--- config.mk ---
export PLATFORM = asap7
export DESIGN_NAME = lsu
export DESIGN_NICKNAME = d
export VERILOG_FILES = /design/src/rtl/lsu_pkg.sv /design/src/rtl/lsu_align.sv /design/src/rtl/lsu.sv
export SDC_FILE = /design/constraint.sdc
export NUM_CORES = 1
export LEC_CHECK = 0
export BUFFER_PORTS_ARGS = -buffer_cell BUFx2_ASAP7_75t_R
export CORE_ASPECT_RATIO = 1.1
export CORE_UTILIZATION = 44
export CORNER = BC
export CTS_CLUSTER_DIAMETER = 30
export CTS_CLUSTER_SIZE = 10
export DETAILED_ROUTE_END_ITERATION = 8
export GPL_TIMING_DRIVEN = 0
export PLACE_DENSITY = 0.84
export SETUP_SLACK_MARGIN = 5.0
export SYNTH_ARGS = -nofsm -noshare
export SYNTH_HDL_FRONTEND = slang
export SYNTH_SLANG_ARGS = --single-unit
--- constraint.sdc ---
# times in ps, capacitances in fF
create_clock -name i_clk -period 190 [get_ports i_clk]
set_input_delay 47.5 -clock i_clk [delete_from_list [all_inputs] [get_ports i_clk]]
set_output_delay 47.5 -clock i_clk [all_outputs]
set_load 2 [all_outputs]
--- src/rtl/lsu_pkg.sv ---
// Shared constants and types for the load-store unit.
//   OPC_*   : RV32 major opcodes that need a data-memory access
//   F3_*    : funct3 size/sign encodings for loads and stores
//   state_t : LSU control state
package lsu_pkg;

   localparam logic [6:0] OPC_LOAD  = 7'b0000011;
   localparam logic [6:0] OPC_STORE = 7'b0100011;

   localparam logic [2:0] F3_B  = 3'b000;
   localparam logic [2:0] F3_H  = 3'b001;
   localparam logic [2:0] F3_W  = 3'b010;
   localparam logic [2:0] F3_BU = 3'b100;
   localparam logic [2:0] F3_HU = 3'b101;

   typedef enum logic [1:0] {IDLE, REQ, WAIT, DONE} state_t;

endpackage

--- src/rtl/lsu_align.sv ---
// Byte-lane formatting for the load-store unit (purely combinational).
//   funct3 : access size / signedness
//   a      : low two address bits
//   src2   : raw store data      -> wdata (lane-replicated), wmask
//   rdata  : raw memory read word -> ldata (extracted, extended)
module lsu_align
   import lsu_pkg::*;
(
   input  logic [2:0]  funct3,
   input  logic [1:0]  a,
   input  logic [31:0] src2,
   input  logic [31:0] rdata,
   output logic [31:0] wdata,
   output logic [3:0]  wmask,
   output logic [31:0] ldata
);

   logic [7:0]  byte_sel;
   logic [15:0] half_sel;

   // Misaligned halfwords use a[1] only; misaligned words ignore a.
   assign byte_sel = rdata[{a, 3'b000} +: 8];
   assign half_sel = a[1] ? rdata[31:16] : rdata[15:0];

   always_comb begin
      wdata = src2;
      wmask = 4'b1111;
      case (funct3)
         F3_B: begin
            wdata = {4{src2[7:0]}};
            wmask = 4'b0001 << a;
         end
         F3_H: begin
            wdata = {2{src2[15:0]}};
            wmask = a[1] ? 4'b1100 : 4'b0011;
         end
         default: ;
      endcase
   end

   always_comb begin
      ldata = rdata;
      case (funct3)
         F3_B:    ldata = {{24{byte_sel[7]}}, byte_sel};
         F3_BU:   ldata = {24'h0, byte_sel};
         F3_H:    ldata = {{16{half_sel[15]}}, half_sel};
         F3_HU:   ldata = {16'h0, half_sel};
         default: ldata = rdata;
      endcase
   end

endmodule

--- src/rtl/lsu.sv ---
// Load-store unit between execute and write-back.
//   i_valid/o_ready      : accept one instruction + payload from execute
//   o_mem_* / i_mem_*    : data-memory request (held until gnt) and response
//   o_valid/i_ready      : registered payload + formatted load data to write-back
// Non-memory instructions go IDLE -> DONE (one cycle); loads/stores go
// IDLE -> REQ -> WAIT -> DONE.
module lsu
   import lsu_pkg::*;
(
   input  logic        i_clk,
   input  logic        i_rst_n,
   input  logic        i_valid,
   output logic        o_ready,
   input  logic [31:0] i_inst,
   input  logic [31:0] i_pc,
   input  logic [31:0] i_imm,
   input  logic [31:0] i_src1,
   input  logic [31:0] i_ALUout,
   input  logic [31:0] i_src2,
   input  logic        i_reg_wena,
   input  logic [1:0]  i_reg_sel,
   output logic        o_mem_req,
   output logic        o_mem_wen,
   output logic [31:0] o_mem_addr,
   output logic [31:0] o_mem_wdata,
   output logic [3:0]  o_mem_wmask,
   input  logic        i_mem_gnt,
   input  logic        i_mem_rvalid,
   input  logic [31:0] i_mem_rdata,
   output logic        o_valid,
   input  logic        i_ready,
   output logic [31:0] o_mem_rdata,
   output logic [31:0] o_inst,
   output logic [31:0] o_pc,
   output logic [31:0] o_imm,
   output logic [31:0] o_src1,
   output logic [31:0] o_ALUout,
   output logic        o_reg_wena,
   output logic [1:0]  o_reg_sel
);

   state_t      state, next;
   logic [31:0] src2;
   logic        is_load, is_store, in_mem;
   logic [31:0] wdata, ldata;
   logic [3:0]  wmask;

   assign is_load  = (o_inst[6:0] == OPC_LOAD);
   assign is_store = (o_inst[6:0] == OPC_STORE);
   assign in_mem   = (i_inst[6:0] == OPC_LOAD) || (i_inst[6:0] == OPC_STORE);

   lsu_align u_align (
      .funct3 (o_inst[14:12]),
      .a      (o_ALUout[1:0]),
      .src2   (src2),
      .rdata  (i_mem_rdata),
      .wdata  (wdata),
      .wmask  (wmask),
      .ldata  (ldata)
   );

   always_ff @(posedge i_clk or negedge i_rst_n) begin
      if (!i_rst_n) begin
         state       <= IDLE;
         o_inst      <= '0;
         o_pc        <= '0;
         o_imm       <= '0;
         o_src1      <= '0;
         o_ALUout    <= '0;
         src2        <= '0;
         o_reg_wena  <= 1'b0;
         o_reg_sel   <= '0;
         o_mem_rdata <= '0;
      end else begin
         state <= next;
         if (state == IDLE && i_valid) begin
            o_inst      <= i_inst;
            o_pc        <= i_pc;
            o_imm       <= i_imm;
            o_src1      <= i_src1;
            o_ALUout    <= i_ALUout;
            src2        <= i_src2;
            o_reg_wena  <= i_reg_wena;
            o_reg_sel   <= i_reg_sel;
            o_mem_rdata <= '0;
         end
         // Store responses carry no data; only loads capture the word.
         if (state == WAIT && i_mem_rvalid && is_load)
            o_mem_rdata <= ldata;
      end
   end

   always_comb begin
      next        = state;
      o_ready     = 1'b0;
      o_valid     = 1'b0;
      o_mem_req   = 1'b0;
      o_mem_wen   = is_store;
      o_mem_addr  = {o_ALUout[31:2], 2'b00};
      o_mem_wdata = wdata;
      o_mem_wmask = is_store ? wmask : 4'b0000;
      case (state)
         IDLE: begin
            o_ready = 1'b1;
            if (i_valid) next = in_mem ? REQ : DONE;
         end
         REQ: begin
            o_mem_req = 1'b1;
            if (i_mem_gnt) next = WAIT;
         end
         WAIT: if (i_mem_rvalid) next = DONE;
         DONE: begin
            o_valid = 1'b1;
            if (i_ready) next = IDLE;
         end
         default: next = IDLE;
      endcase
   end

endmodule

==> summary.txt, run 1 <==
Status
  • Outcome: finished with violations
  • Violations in the final reports: negative setup slack

Global routing
  • GRT Total Usage: between 10% and 20%
  • Vias in the first global route: 15700
  • First-pass GRT wire length: 9220 µm
  • Total grt overflow: 0
  • Largest net degree at the start of global routing: 86

Final layout
  • # fillers: 1093
  • Commonest non-fill, non-tap cell in the layout: BUFx2
  • ANT cells: 0
  • Area delta synth->final: 76.6%
  • Share of layout cells above drive strength 1: roughly three fifths
  • Post-layout util: 78.6%
  • Commonest cells after routing, fill and taps aside: BUFx2 (478), BUFx3 (396), AO21x1 (254)
  • Layout Nets: 2617

Critical path
  • Data required time of the worst path: 143 ps
  • Critical path type: flip-flop to output port
  • CP max FO: 9
  • Critical R2R Capture: o_pc[19]$_DFFE_PN0P_
  • Flop-to-flop setup slack: -16 ps
  • CP Launch Type: flip-flop
  • Slowest Stage Delay on Critical Path: 42 ps
  • Critical path, cell by cell: BUFx6f > BUFx3 > AND3x2 > NAND2x1 > OA21x2 > BUFx2
  • RR Startpoint: state[0]$_DFFE_PN0P_
  • Endpoint type of the worst setup path: output port
  • R2R depth: 8
  • Critical Path AT: 234 ps
  • Critical Path Slowest Stage Cell: DFFASRHQNx1

Floorplan
  • # rows: 74
  • Die Wd: 20.3 µm
  • Core area: 366 µm²
  • Initial Utilization: 44.5%
  • # IOs: 500
  • Die Area: 451 µm²
  • Die height: between 20 and 25 µm

Detailed routing
  • WL per Instance: 2.91 µm
  • Drt first pass iters: 4
  • DRC viols: 0
  • M3 wire len: 3710 µm
  • Routed Antenna Nets: 0
  • Vias: 18000
  • WL final: 7370 µm
  • M2 wire length: approximately 1900 µm
  • Initial DRC Count: 330
  • Via density: 7.10
  • M4 wire length: 1370 µm

Placement
  • IO Port Bufs: 497
  • DP HPWL: 3720 µm
  • RD Place Congestion: 0.617

Synth
  • Top cell type's share of synthesized area: 53.3%
  • Yosys warning count: 1
  • Predominant post-synthesis flop cell: DFFASRHQNx1
  • Synth cell types: 34
  • Sequential area share after synthesis: 53.3%
  • Post-synth ARST share: 100%
  • Cell count after synthesis: 1177
  • Yosys top cell by area: DFFASRHQNx1
  • Avg Cell Area, Syn: 0.138 µm²
  • #FFs+latches synth: between 200 and 250
  • Mapped Area: around 160 µm²
  • Synth top area cells: DFFASRHQNx1 (53%), AO21x1 (14%), AND2x2 (10%)

Clocking
  • CTS Buf Count: 26
  • Clock Tree Buf Depth: 3
  • CTS tree: built
  • Reg clk slew, reported paths: 13 ps
  • Clock root cell: BUFx4
  • Clock Latency Late Sink: 77 ps
  • TritonCTS Sinks: between 200 and 250
  • H-tree lvl count: 1

Power
  • P per Cell Area: 43100 nW/µm²
  • Leak: 0.188 µW
  • Design Power: 12400 µW
  • Sequential share of power: roughly a quarter
  • Clk pwr share: 10.6%
  • Power share of the combinational group: 63.8%
  • Maximum VDD drop: 15.4 mV
  • Int Power: 7880 µW
  • Sw frac: 36.4%
  • Net Sw Power: 4510 µW

Timing
  • RSZ-0062 raised after global routing: true
  • Setup TNS: -5061 ps
  • Max_slew headroom: 40.7%
  • Post-layout worst setup margin: -91.9 ps
  • Period Utilization, post-route: 148%
  • Final count of negative-setup-slack endpoints: 376
  • Slew @ Worst Pin: 190 ps
  • Min Clock Period, post-route: 282 ps
  • Hold Violations, Final: 0
  • Peak Freq: approximately 3500 MHz
  • Worst hold slack: 3.50 ps
  • Final Max Tran Viols: 0
  • Final Skew: 7.87 ps

Worst hold path
  • Worst hold-check path type: input pin to asynchronous set/reset pin

Job
  • Max Cap Viol: 0
## power groups by stage
| stage | registers (µW) | clock network (µW) | logic, µW |
|---|---|---|---|
| CTS | 3100 | 1260 | 6620 |
| detailed placement | 3110 | 0 | 4980 |
| global placement | 3110 | 0 | 4930 |
| global route | 3200 | 1350 | 8050 |
| floorplan | 3070 | 0 | 3360 |
| finish | 3180 | 1310 | 7910 |
## logic make-up (layout without fill, tap and decap cells)
family / after synthesis / after routing / share of synthesized area [%]
buffers and inverters: 330 / 1308 / 11.7
flip-flops: 229 / 229 / 53.3
other: 2 / 231 / 0.0537
AO/OA/AOI/OAI: 350 / 350 / 20.4
AND/OR/NAND/NOR: 266 / 266 / 14.4
## critical path: cells and delay by family, from the launching register on
family,cells,cell delay (ps)
simple gates,2,44
compound gates,1,14
buf+inv,3,53
flops,1,42
## state kept, by name, indices dropped and copies added (netlist names)
register     cells
o_ALUout        32
o_reg_wena       1
o_imm           32
src2            32
o_pc            32
o_inst          32
o_src1          32
o_reg_sel        2
state            2
o_mem_rdata     32
## worst max-delay path by stage
stage,to,cells after the start,startpoint,slack [ps]
after floorplan,o_mem_wdata[12],5,o_inst[14]$_DFFE_PN0P_,3
after global placement,o_ALUout[24]$_DFFE_PN0P_,1,i_rst_n,-153
after detailed placement,o_mem_wdata[9],6,o_inst[14]$_DFFE_PN0P_,-15
after CTS,o_mem_wdata[14],7,o_inst[12]$_DFFE_PN0P_,-90
after global routing,o_mem_wdata[10],6,o_inst[12]$_DFFE_PN0P_,-97
final,o_mem_wdata[8],6,o_inst[12]$_DFFE_PN0P_,-92
## synthesized netlist by cell type, types with 3 or more instances
library cell	instances
AO21x1	254
DFFASRHQNx1	229
INVx1	216
AND2x2	193
BUFx2	86
OA21x2	50
NAND2x1	30
BUFx6f	17
NOR2x1	17
AND3x1	11
AO21x2	11
OA211x2	9
AO222x2	7
AO22x1	7
OR2x2	6
INVx2	5
AO32x1	3
AOI21x1	3
BUFx4f	3
## what timing repair did
action	in CTS	in global routing
gates cloned	25	13
hold endpoints to repair	250	19
pin swaps	128	69
resized for setup	581	293
setup buffers	84	111
setup endpoints to repair	457	493
hold buffers	218	13
## metal layers
layer	share of wire, %	GRT usage [%]
M7	0.014	0
M5	5.6	4.57
M6	0	0
M4	19	7.15
M2	25	32.9
M3	50	35.9
## cell type report
| class | count | area [µm²] | area share (%) |
|---|---|---|---|
| clock buffers | 28 | 4.84 | 1.68 |
| inverters | 222 | 10.5 | 3.66 |
| plain buffers | 106 | 16.3 | 5.68 |
| tie cells | 231 | 10.1 | 3.51 |
| well taps | 148 | 4.32 | 1.50 |
| repair buffers | 952 | 87.5 | 30.4 |
| multi-input cells | 616 | 67.1 | 23.3 |
| flip-flops and latches | 229 | 86.8 | 30.2 |
## per-stage QoR
stage	instances	setup WS (ps)	instance area, µm²
2_1_floorplan	1406	2.89	173
3_3_place_gp	2051	-153	214
3_5_place_dp	2053	-15.4	214
4_1_cts	2408	-89.6	267
5_1_grt	2532	-96.7	288
6_report	2532	-91.9	288
(Power assumes the default switching activity.)
==> inputs of run 2 (changes only) <==
--- a/config.mk
+++ b/config.mk
@@ -17,4 +17,6 @@
 export SETUP_SLACK_MARGIN = 5.0
 export SYNTH_ARGS = -nofsm -noshare
 export SYNTH_HDL_FRONTEND = slang
+export SYNTH_HIERARCHICAL = 1
+export SYNTH_MINIMUM_KEEP_SIZE = 0
 export SYNTH_SLANG_ARGS = --single-unit
==> run 2 against run 1 <==
The flow still finishes with violations (negative setup slack). Non-clock buffer count rose by 262. Worst hold slack improved by 3.8 ps. Sequential power rose by 11%. Sequential cell count did not move. Total power rose by 22%. Highest routed layer unchanged.
==> summary.txt, run 2 <==
Timing
  • Final count of negative-setup-slack endpoints: 469
  • Peak Freq: 3510 MHz
  • Final Skew: about 6 ps
  • Max_slew headroom: 37.9%
  • Hold Violations, Final: 0
  • Final Max Tran Viols: 0
  • Min Clock Period, post-route: 285 ps
  • Post-layout worst setup margin: -95.0 ps
  • Slew @ Worst Pin: 199 ps
  • Period Utilization, post-route: 150%
  • RSZ-0062 raised after global routing: true

Floorplan
  • Initial Utilization: 44.7%
  • # rows: 75
  • # IOs: 500
  • Die height: 22.5 µm
  • Die Wd: 20.7 µm
  • Die Area: 466 µm²
  • Core area: about 380 µm²

Clocking
  • H-tree lvl count: 1
  • Clock root cell: BUFx4
  • TritonCTS Sinks: 229
  • Clock Latency Late Sink: around 76 ps
  • CTS Buf Count: 26
  • Reg clk slew, reported paths: 14 ps
  • Clock Tree Buf Depth: 3
  • CTS tree: built

Synth
  • Yosys warning count: 33
  • Predominant post-synthesis flop cell: DFFASRHQNx1
  • Top cell type's share of synthesized area: 51.4%
  • Synth cell types: 32
  • Avg Cell Area, Syn: 0.137 µm²
  • Cell count after synthesis: 1232
  • Post-synth ARST share: 100%
  • Synth top area cells: DFFASRHQNx1 (51%), AO21x1 (13%), NOR2x1 (12%)
  • Yosys top cell by area: DFFASRHQNx1
  • Mapped Area: 169 µm²
  • Count leader, synth: AO21x1
  • Sequential area share after synthesis: 51.4%
  • #FFs+latches synth: 229
  • Commonest cells post-synth: AO21x1 (256), INVx1 (231), DFFASRHQNx1 (229), NOR2x1 (229), BUFx2 (69)

Critical path
  • Critical Path Slowest Stage Cell: DFFASRHQNx1
  • WP depth: 7
  • Critical path, cell by cell: INVx2 > BUFx6f > NOR2x2 > BUFx6f > AND3x1 > AO21x1 > BUFx3
  • Critical path type: flip-flop to output port
  • RR Startpoint: o_ALUout[0]$_DFFE_PN0P_
  • CP endpoint: o_mem_wdata[13]
  • R2R depth: 10
  • Critical R2R Capture: o_mem_rdata[20]$_DFFE_PN0P_
  • CP Launch Type: flip-flop
  • Endpoint type of the worst setup path: output port
  • Worst Setup SP: o_inst[13]$_DFFE_PN0P_
  • CP bufs+invs: 4
  • Data required time of the worst path: 143 ps
  • CP max FO: 7
  • Critical Path AT: 238 ps
  • Flop-to-flop setup slack: -36 ps
  • Delay-heaviest family, CP: buffers and inverters
  • Crit-path most repeated cell: BUFx6f
  • Slowest Stage Delay on Critical Path: roughly 46 ps

Placement
  • Placed Area: about 220 µm²
  • Dpl cells: 2110
  • DP HPWL: 3780 µm
  • RD Place Congestion: between 0.5 and 0.6
  • IO Port Bufs: about 500
  • Placement Setup Slack: -29.2 ps

Final layout
  • # fillers: 1119
  • Commonest non-fill, non-tap cell in the layout: BUFx2
  • Area delta synth->final: 82.9%
  • Final Instance Area: 309 µm²
  • Final cell count without fillers: approximately 2800
  • Layout Nets: 2931
  • ANT cells: 0
  • Commonest cells after routing, fill and taps aside: BUFx2 (639), BUFx3 (533), AO21x1 (255)
  • Share of layout cells above drive strength 1: 61.0%

Status
  • Violations in the final reports: negative setup slack
  • Outcome: finished with violations

Detailed routing
  • DRC viols: 0
  • WL final: 8540 µm
  • Initial DRC Count: 484
  • Routed Antenna Nets: 0
  • WL per Instance: 3.00 µm
  • Via density: 7.19
  • Vias: 20500
  • Drt first pass iters: 4

Job
  • Max Cap Viol: 0

Global routing
  • Vias in the first global route: 18000
  • First-pass GRT wire length: roughly 11000 µm
  • Total grt overflow: 0
  • Largest net degree at the start of global routing: 85
  • GRT Total Usage: 18.1%

Power
  • Maximum VDD drop: roughly 14 mV
  • Leak: 0.185 µW
  • P per Cell Area: 49000 nW/µm²

Worst hold path
  • Worst hold-check path type: input pin to asynchronous set/reset pin
==> run 2: kinds of logic (layout without fill, tap and decap cells) <==
family	count (synthesis)	count (layout)	share of synthesized area, %
compound gates	317	317	17.7
flops	229	229	51.4
buf+inv	345	1582	13.1
other cells	2	231	0.0518
simple gates	339	339	17.7
==> run 2: metrics by stage <==
| step | TNS (ps) | total power [µW] | hold WS, ps | util (%) |
|---|---|---|---|---|
| detailed placement | -902 | 9450 | 51.9 | 58.5 |
| CTS | -5069 | 13100 | 0.153 | 76.2 |
| finish | -9004 | 15100 | 7.28 | 81.9 |
| floorplan | -155 | 7660 | 30.6 | - |
| global placement | -30923 | 9380 | 51.8 | 58.4 |
| global route | -11349 | 15300 | 3.44 | 81.9 |
==> run 2: worst min path at each step <==
stage	end	slack (ps)	cells after the start
after floorplan	o_ALUout[0]$_DFFE_PN0P_	31	0
after global placement	src2[24]$_DFFE_PN0P_	52	2
after detailed placement	o_ALUout[7]$_DFFE_PN0P_	52	2
after CTS	o_inst[22]$_DFFE_PN0P_	0.2	3
after global routing	o_ALUout[23]$_DFFE_PN0P_	3	4
final	o_imm[27]$_DFFE_PN0P_	7	3
==> run 2: timing repair <==
| item | 4_1_cts | 5_1_grt |
|---|---|---|
| pin swaps | 10 | 23 |
| cloned | 11 | 18 |
| gates resized for setup | 508 | 216 |
| hold buffers | 394 | 2 |
| setup buffers | 202 | 91 |
| endpoints found under the hold margin | 261 | 2 |
| endpoints found under the setup margin | 428 | 492 |
==> run 2: worst min-delay path: cells and delay by family <==
family / cells / cell delay, ps
buffers and inverters: 3 / 50
==> run 2: area by class of cell <==
class | count | area, µm² | share of cell area [%]
Tie cell | 231 | 10.1 | 3.27
Tap cell | 150 | 4.37 | 1.42
Timing Repair Buffer | 1215 | 106 | 34.3
Buffer | 105 | 15.5 | 5.01
Multi-Input combinational cell | 656 | 70.8 | 22.9
Sequential cell | 229 | 86.8 | 28.1
Inverter | 234 | 10.6 | 3.43
Clock buffer | 28 | 4.58 | 1.48
==> run 2: per-layer routing <==
metal  vias up  routed length, µm  global-route usage, %
M2       10400               2000                   34.0
M7           -                  4                      0
M4         637               1430                   6.44
M5           8                776                   7.02
M3        2967               4320                   40.9
M6           2                  4                      0
M1        6472                  -                      -
==> run 2: report_power, final <==
part	internal, µW	leakage [µW]	switching [µW]
sequential	2860	0.0258	679
clock	618	0.00392	661
combinational	5750	0.155	4560
total	9230	0.185	5900
==> inputs of run 3 (changes only) <==
--- a/config.mk
+++ b/config.mk
@@ -6,14 +6,17 @@
 export NUM_CORES = 1
 export LEC_CHECK = 0
 export BUFFER_PORTS_ARGS = -buffer_cell BUFx2_ASAP7_75t_R
+export CELL_PAD_IN_SITES_DETAIL_PLACEMENT = 1
+export CELL_PAD_IN_SITES_GLOBAL_PLACEMENT = 1
 export CORE_ASPECT_RATIO = 1.1
-export CORE_UTILIZATION = 44
+export CORE_MARGIN = 2.5
+export CORE_UTILIZATION = 42
 export CORNER = BC
 export CTS_CLUSTER_DIAMETER = 30
 export CTS_CLUSTER_SIZE = 10
 export DETAILED_ROUTE_END_ITERATION = 8
 export GPL_TIMING_DRIVEN = 0
-export PLACE_DENSITY = 0.84
+export PLACE_DENSITY = 0.95
 export SETUP_SLACK_MARGIN = 5.0
 export SYNTH_ARGS = -nofsm -noshare
 export SYNTH_HDL_FRONTEND = slang
==> constraint.sdc (replaced) <==
# times in ps, capacitances in fF
create_clock -name i_clk -period 350 [get_ports i_clk]
set_input_delay 87.5 -clock i_clk [delete_from_list [all_inputs] [get_ports i_clk]]
set_output_delay 87.5 -clock i_clk [all_outputs]
set_load 2 [all_outputs]
==> run 3 against run 2 <==
Largest cell class is now registers. Critical endpoint is now o_mem_wdata[26]. Via count is 30% lower. First-iteration DRC count is 55% lower. Non-clock buffer count is 708 lower. Design area is 27% lower. The run now ends clean. Cell count is 25% lower. Register-to-register slack better by 160 ps. Combinational power is 68% lower.
==> summary.txt, run 3 (same netlist as run 2, synthesis figures left out) <==
Clocking
  • H-tree lvl count: 1
  • Clock Latency Late Sink: between 70 and 80 ps
  • Reg clk slew, reported paths: 12 ps
  • Clock root cell: BUFx4
  • CTS tree: built
  • TritonCTS Sinks: about 230
  • CTS Buf Count: 26
  • Cts hold-fix bufs: 0
  • Clock Tree Buf Depth: 3

Timing
  • Period Utilization, post-route: 96.0%
  • Slew @ Worst Pin: 172 ps
  • Final Skew: 5.83 ps
  • Setup TNS: 0 ps
  • RSZ-0062 raised after global routing: true
  • Peak Freq: 2980 MHz
  • Hold Violations, Final: 0
  • Post-layout worst setup margin: around 14 ps
  • Min Clock Period, post-route: 336 ps
  • Final count of negative-setup-slack endpoints: 0
  • Final Max Tran Viols: 0
  • Max_slew headroom: 46.2%

Floorplan
  • Die Area: 628 µm²
  • Die height: ~26 µm
  • Initial Utilization: 42.6%
  • # rows: 77
  • Core area: 396 µm²
  • Die Wd: 24.1 µm
  • # IOs: 500

Critical path
  • Critical Path AT: 248 ps
  • Critical path type: flip-flop to output port
  • CP Launch Type: flip-flop
  • Data required time of the worst path: about 260 ps
  • Critical Path Slowest Stage Cell: DFFASRHQNx1
  • Flop-to-flop setup slack: between 100 and 150 ps
  • CP max FO: 10
  • Critical path, cell by cell: INVx2 > BUFx6f > OR2x2 > BUFx3 > AND2x2 > AO21x1 > BUFx2
  • Slowest Stage Delay on Critical Path: roughly 45 ps
  • Endpoint type of the worst setup path: output port

Detailed routing
  • Via density: 6.69
  • WL final: 6350 µm
  • Vias: around 14000
  • DRC viols: 0
  • M2 wire length: 1860 µm
  • M3 wire len: 2880 µm
  • Initial DRC Count: 220
  • Routed Antenna Nets: 0
  • M4 wire length: 1040 µm
  • Drt first pass iters: 4
  • WL per Instance: ~3.0 µm

Final layout
  • Area delta synth->final: 33.5%
  • Post-layout util: around 57%
  • ANT cells: 0
  • # fillers: 2985
  • Commonest non-fill, non-tap cell in the layout: BUFx2
  • Share of layout cells above drive strength 1: 37.6%
  • Commonest cells after routing, fill and taps aside: BUFx2 (563), AO21x1 (256), NOR2x1 (229), DFFASRHQNx1 (229), TIEHIx1 (229)
  • Layout Nets: approximately 2200

Placement
  • IO Port Bufs: 497
  • Placement Setup Slack: 74.8 ps
  • DP HPWL: approximately 5000 µm
  • RD Place Congestion: 0.590

Global routing
  • Total grt overflow: 0
  • GRT Total Usage: 11.6%
  • First-pass GRT wire length: between 8000 and 9000 µm
  • Largest net degree at the start of global routing: 85
  • Vias in the first global route: 14000

Power
  • Maximum VDD drop: around 6.8 mV
  • Design Power: 5910 µW
  • P per Cell Area: approximately 26000 nW/µm²
  • Leak: 0.107 µW

Job
  • Max Cap Viol: 0

Status
  • Outcome: finished, final reports clean

Worst hold path
  • Worst hold-check path type: input pin to asynchronous set/reset pin
-- run 3: changes by cell type in the layout (fill, tap and decap cells not counted), sizes merged --
cell,change
BUF,-708
-- run 3: repair_timing --
item                       in CTS  in global routing
setup buffers                   1                  1
resized for setup               2                  4
setup endpoints to repair      12                 20
cloned                          0                  0
-- run 3: area by class of cell --
class,count,area [µm²],area share [%]
tap,154,4.49,1.99
buffer,111,11.8,5.25
inverter,234,10.3,4.59
multi-input combinational,656,59.8,26.5
sequential,229,86.8,38.5
tie,231,10.1,4.48
timing repair buffer,501,37.1,16.5
clock buffer,28,4.84,2.15
-- run 3: worst paths after layout --
check | start | endpoint | depth (start not counted)
max | o_inst[13]$_DFFE_PN0P_ | o_mem_wdata[26] | 7
min | i_rst_n | o_imm[0]$_DFFE_PN0P_ | 1
max reg2reg | o_ALUout[0]$_DFFE_PN0P_ | o_mem_rdata[30]$_DFFE_PN0P_ | 9
min reg2reg | o_pc[28]$_DFFE_PN0P_ | o_pc[28]$_DFFE_PN0P_ | 2
max in group asynchronous | i_rst_n | o_mem_rdata[21]$_DFFE_PN0P_ | 2
min in group i_clk | i_src1[14] | o_src1[14]$_DFFE_PN0P_ | 2
-- run 3: critical path: cells and delay by family, from the launching register on --
kind / cells / cell delay, ps
AO/OA/AOI/OAI: 1 / 19
AND/OR/NAND/NOR: 2 / 36
flip-flops: 1 / 45
buffers and inverters: 4 / 70
-- run 3: per-layer routing --
| layer | track usage (%) | up-vias |
|---|---|---|
| M1 | - | 5056 |
| M2 | 20.6 | 7631 |
| M3 | 23.1 | 1275 |
| M4 | 7.91 | 369 |
| M5 | 5.60 | 2 |
| M6 | 0 | 0 |
| M7 | 0 | - |
-- run 3: power by group --
group          leakage, µW  switching (µW)  internal [µW]  total [µW]
logic               0.0773            1670           1630        3300
clock network      0.00423             335            361         696
registers           0.0258             364           1550        1920
total                0.107            2370           3550        5910
-- run 3: metrics by stage --
step                      instances  hold slack [ps]  cell area (µm²)
after CTS                      2143             18.5              225
after floorplan                1461             50.6              179
after global placement         2112             51.9              220
after global routing           2144             17.0              225
final                          2144             13.9              225
after detailed placement       2114             52.0              220
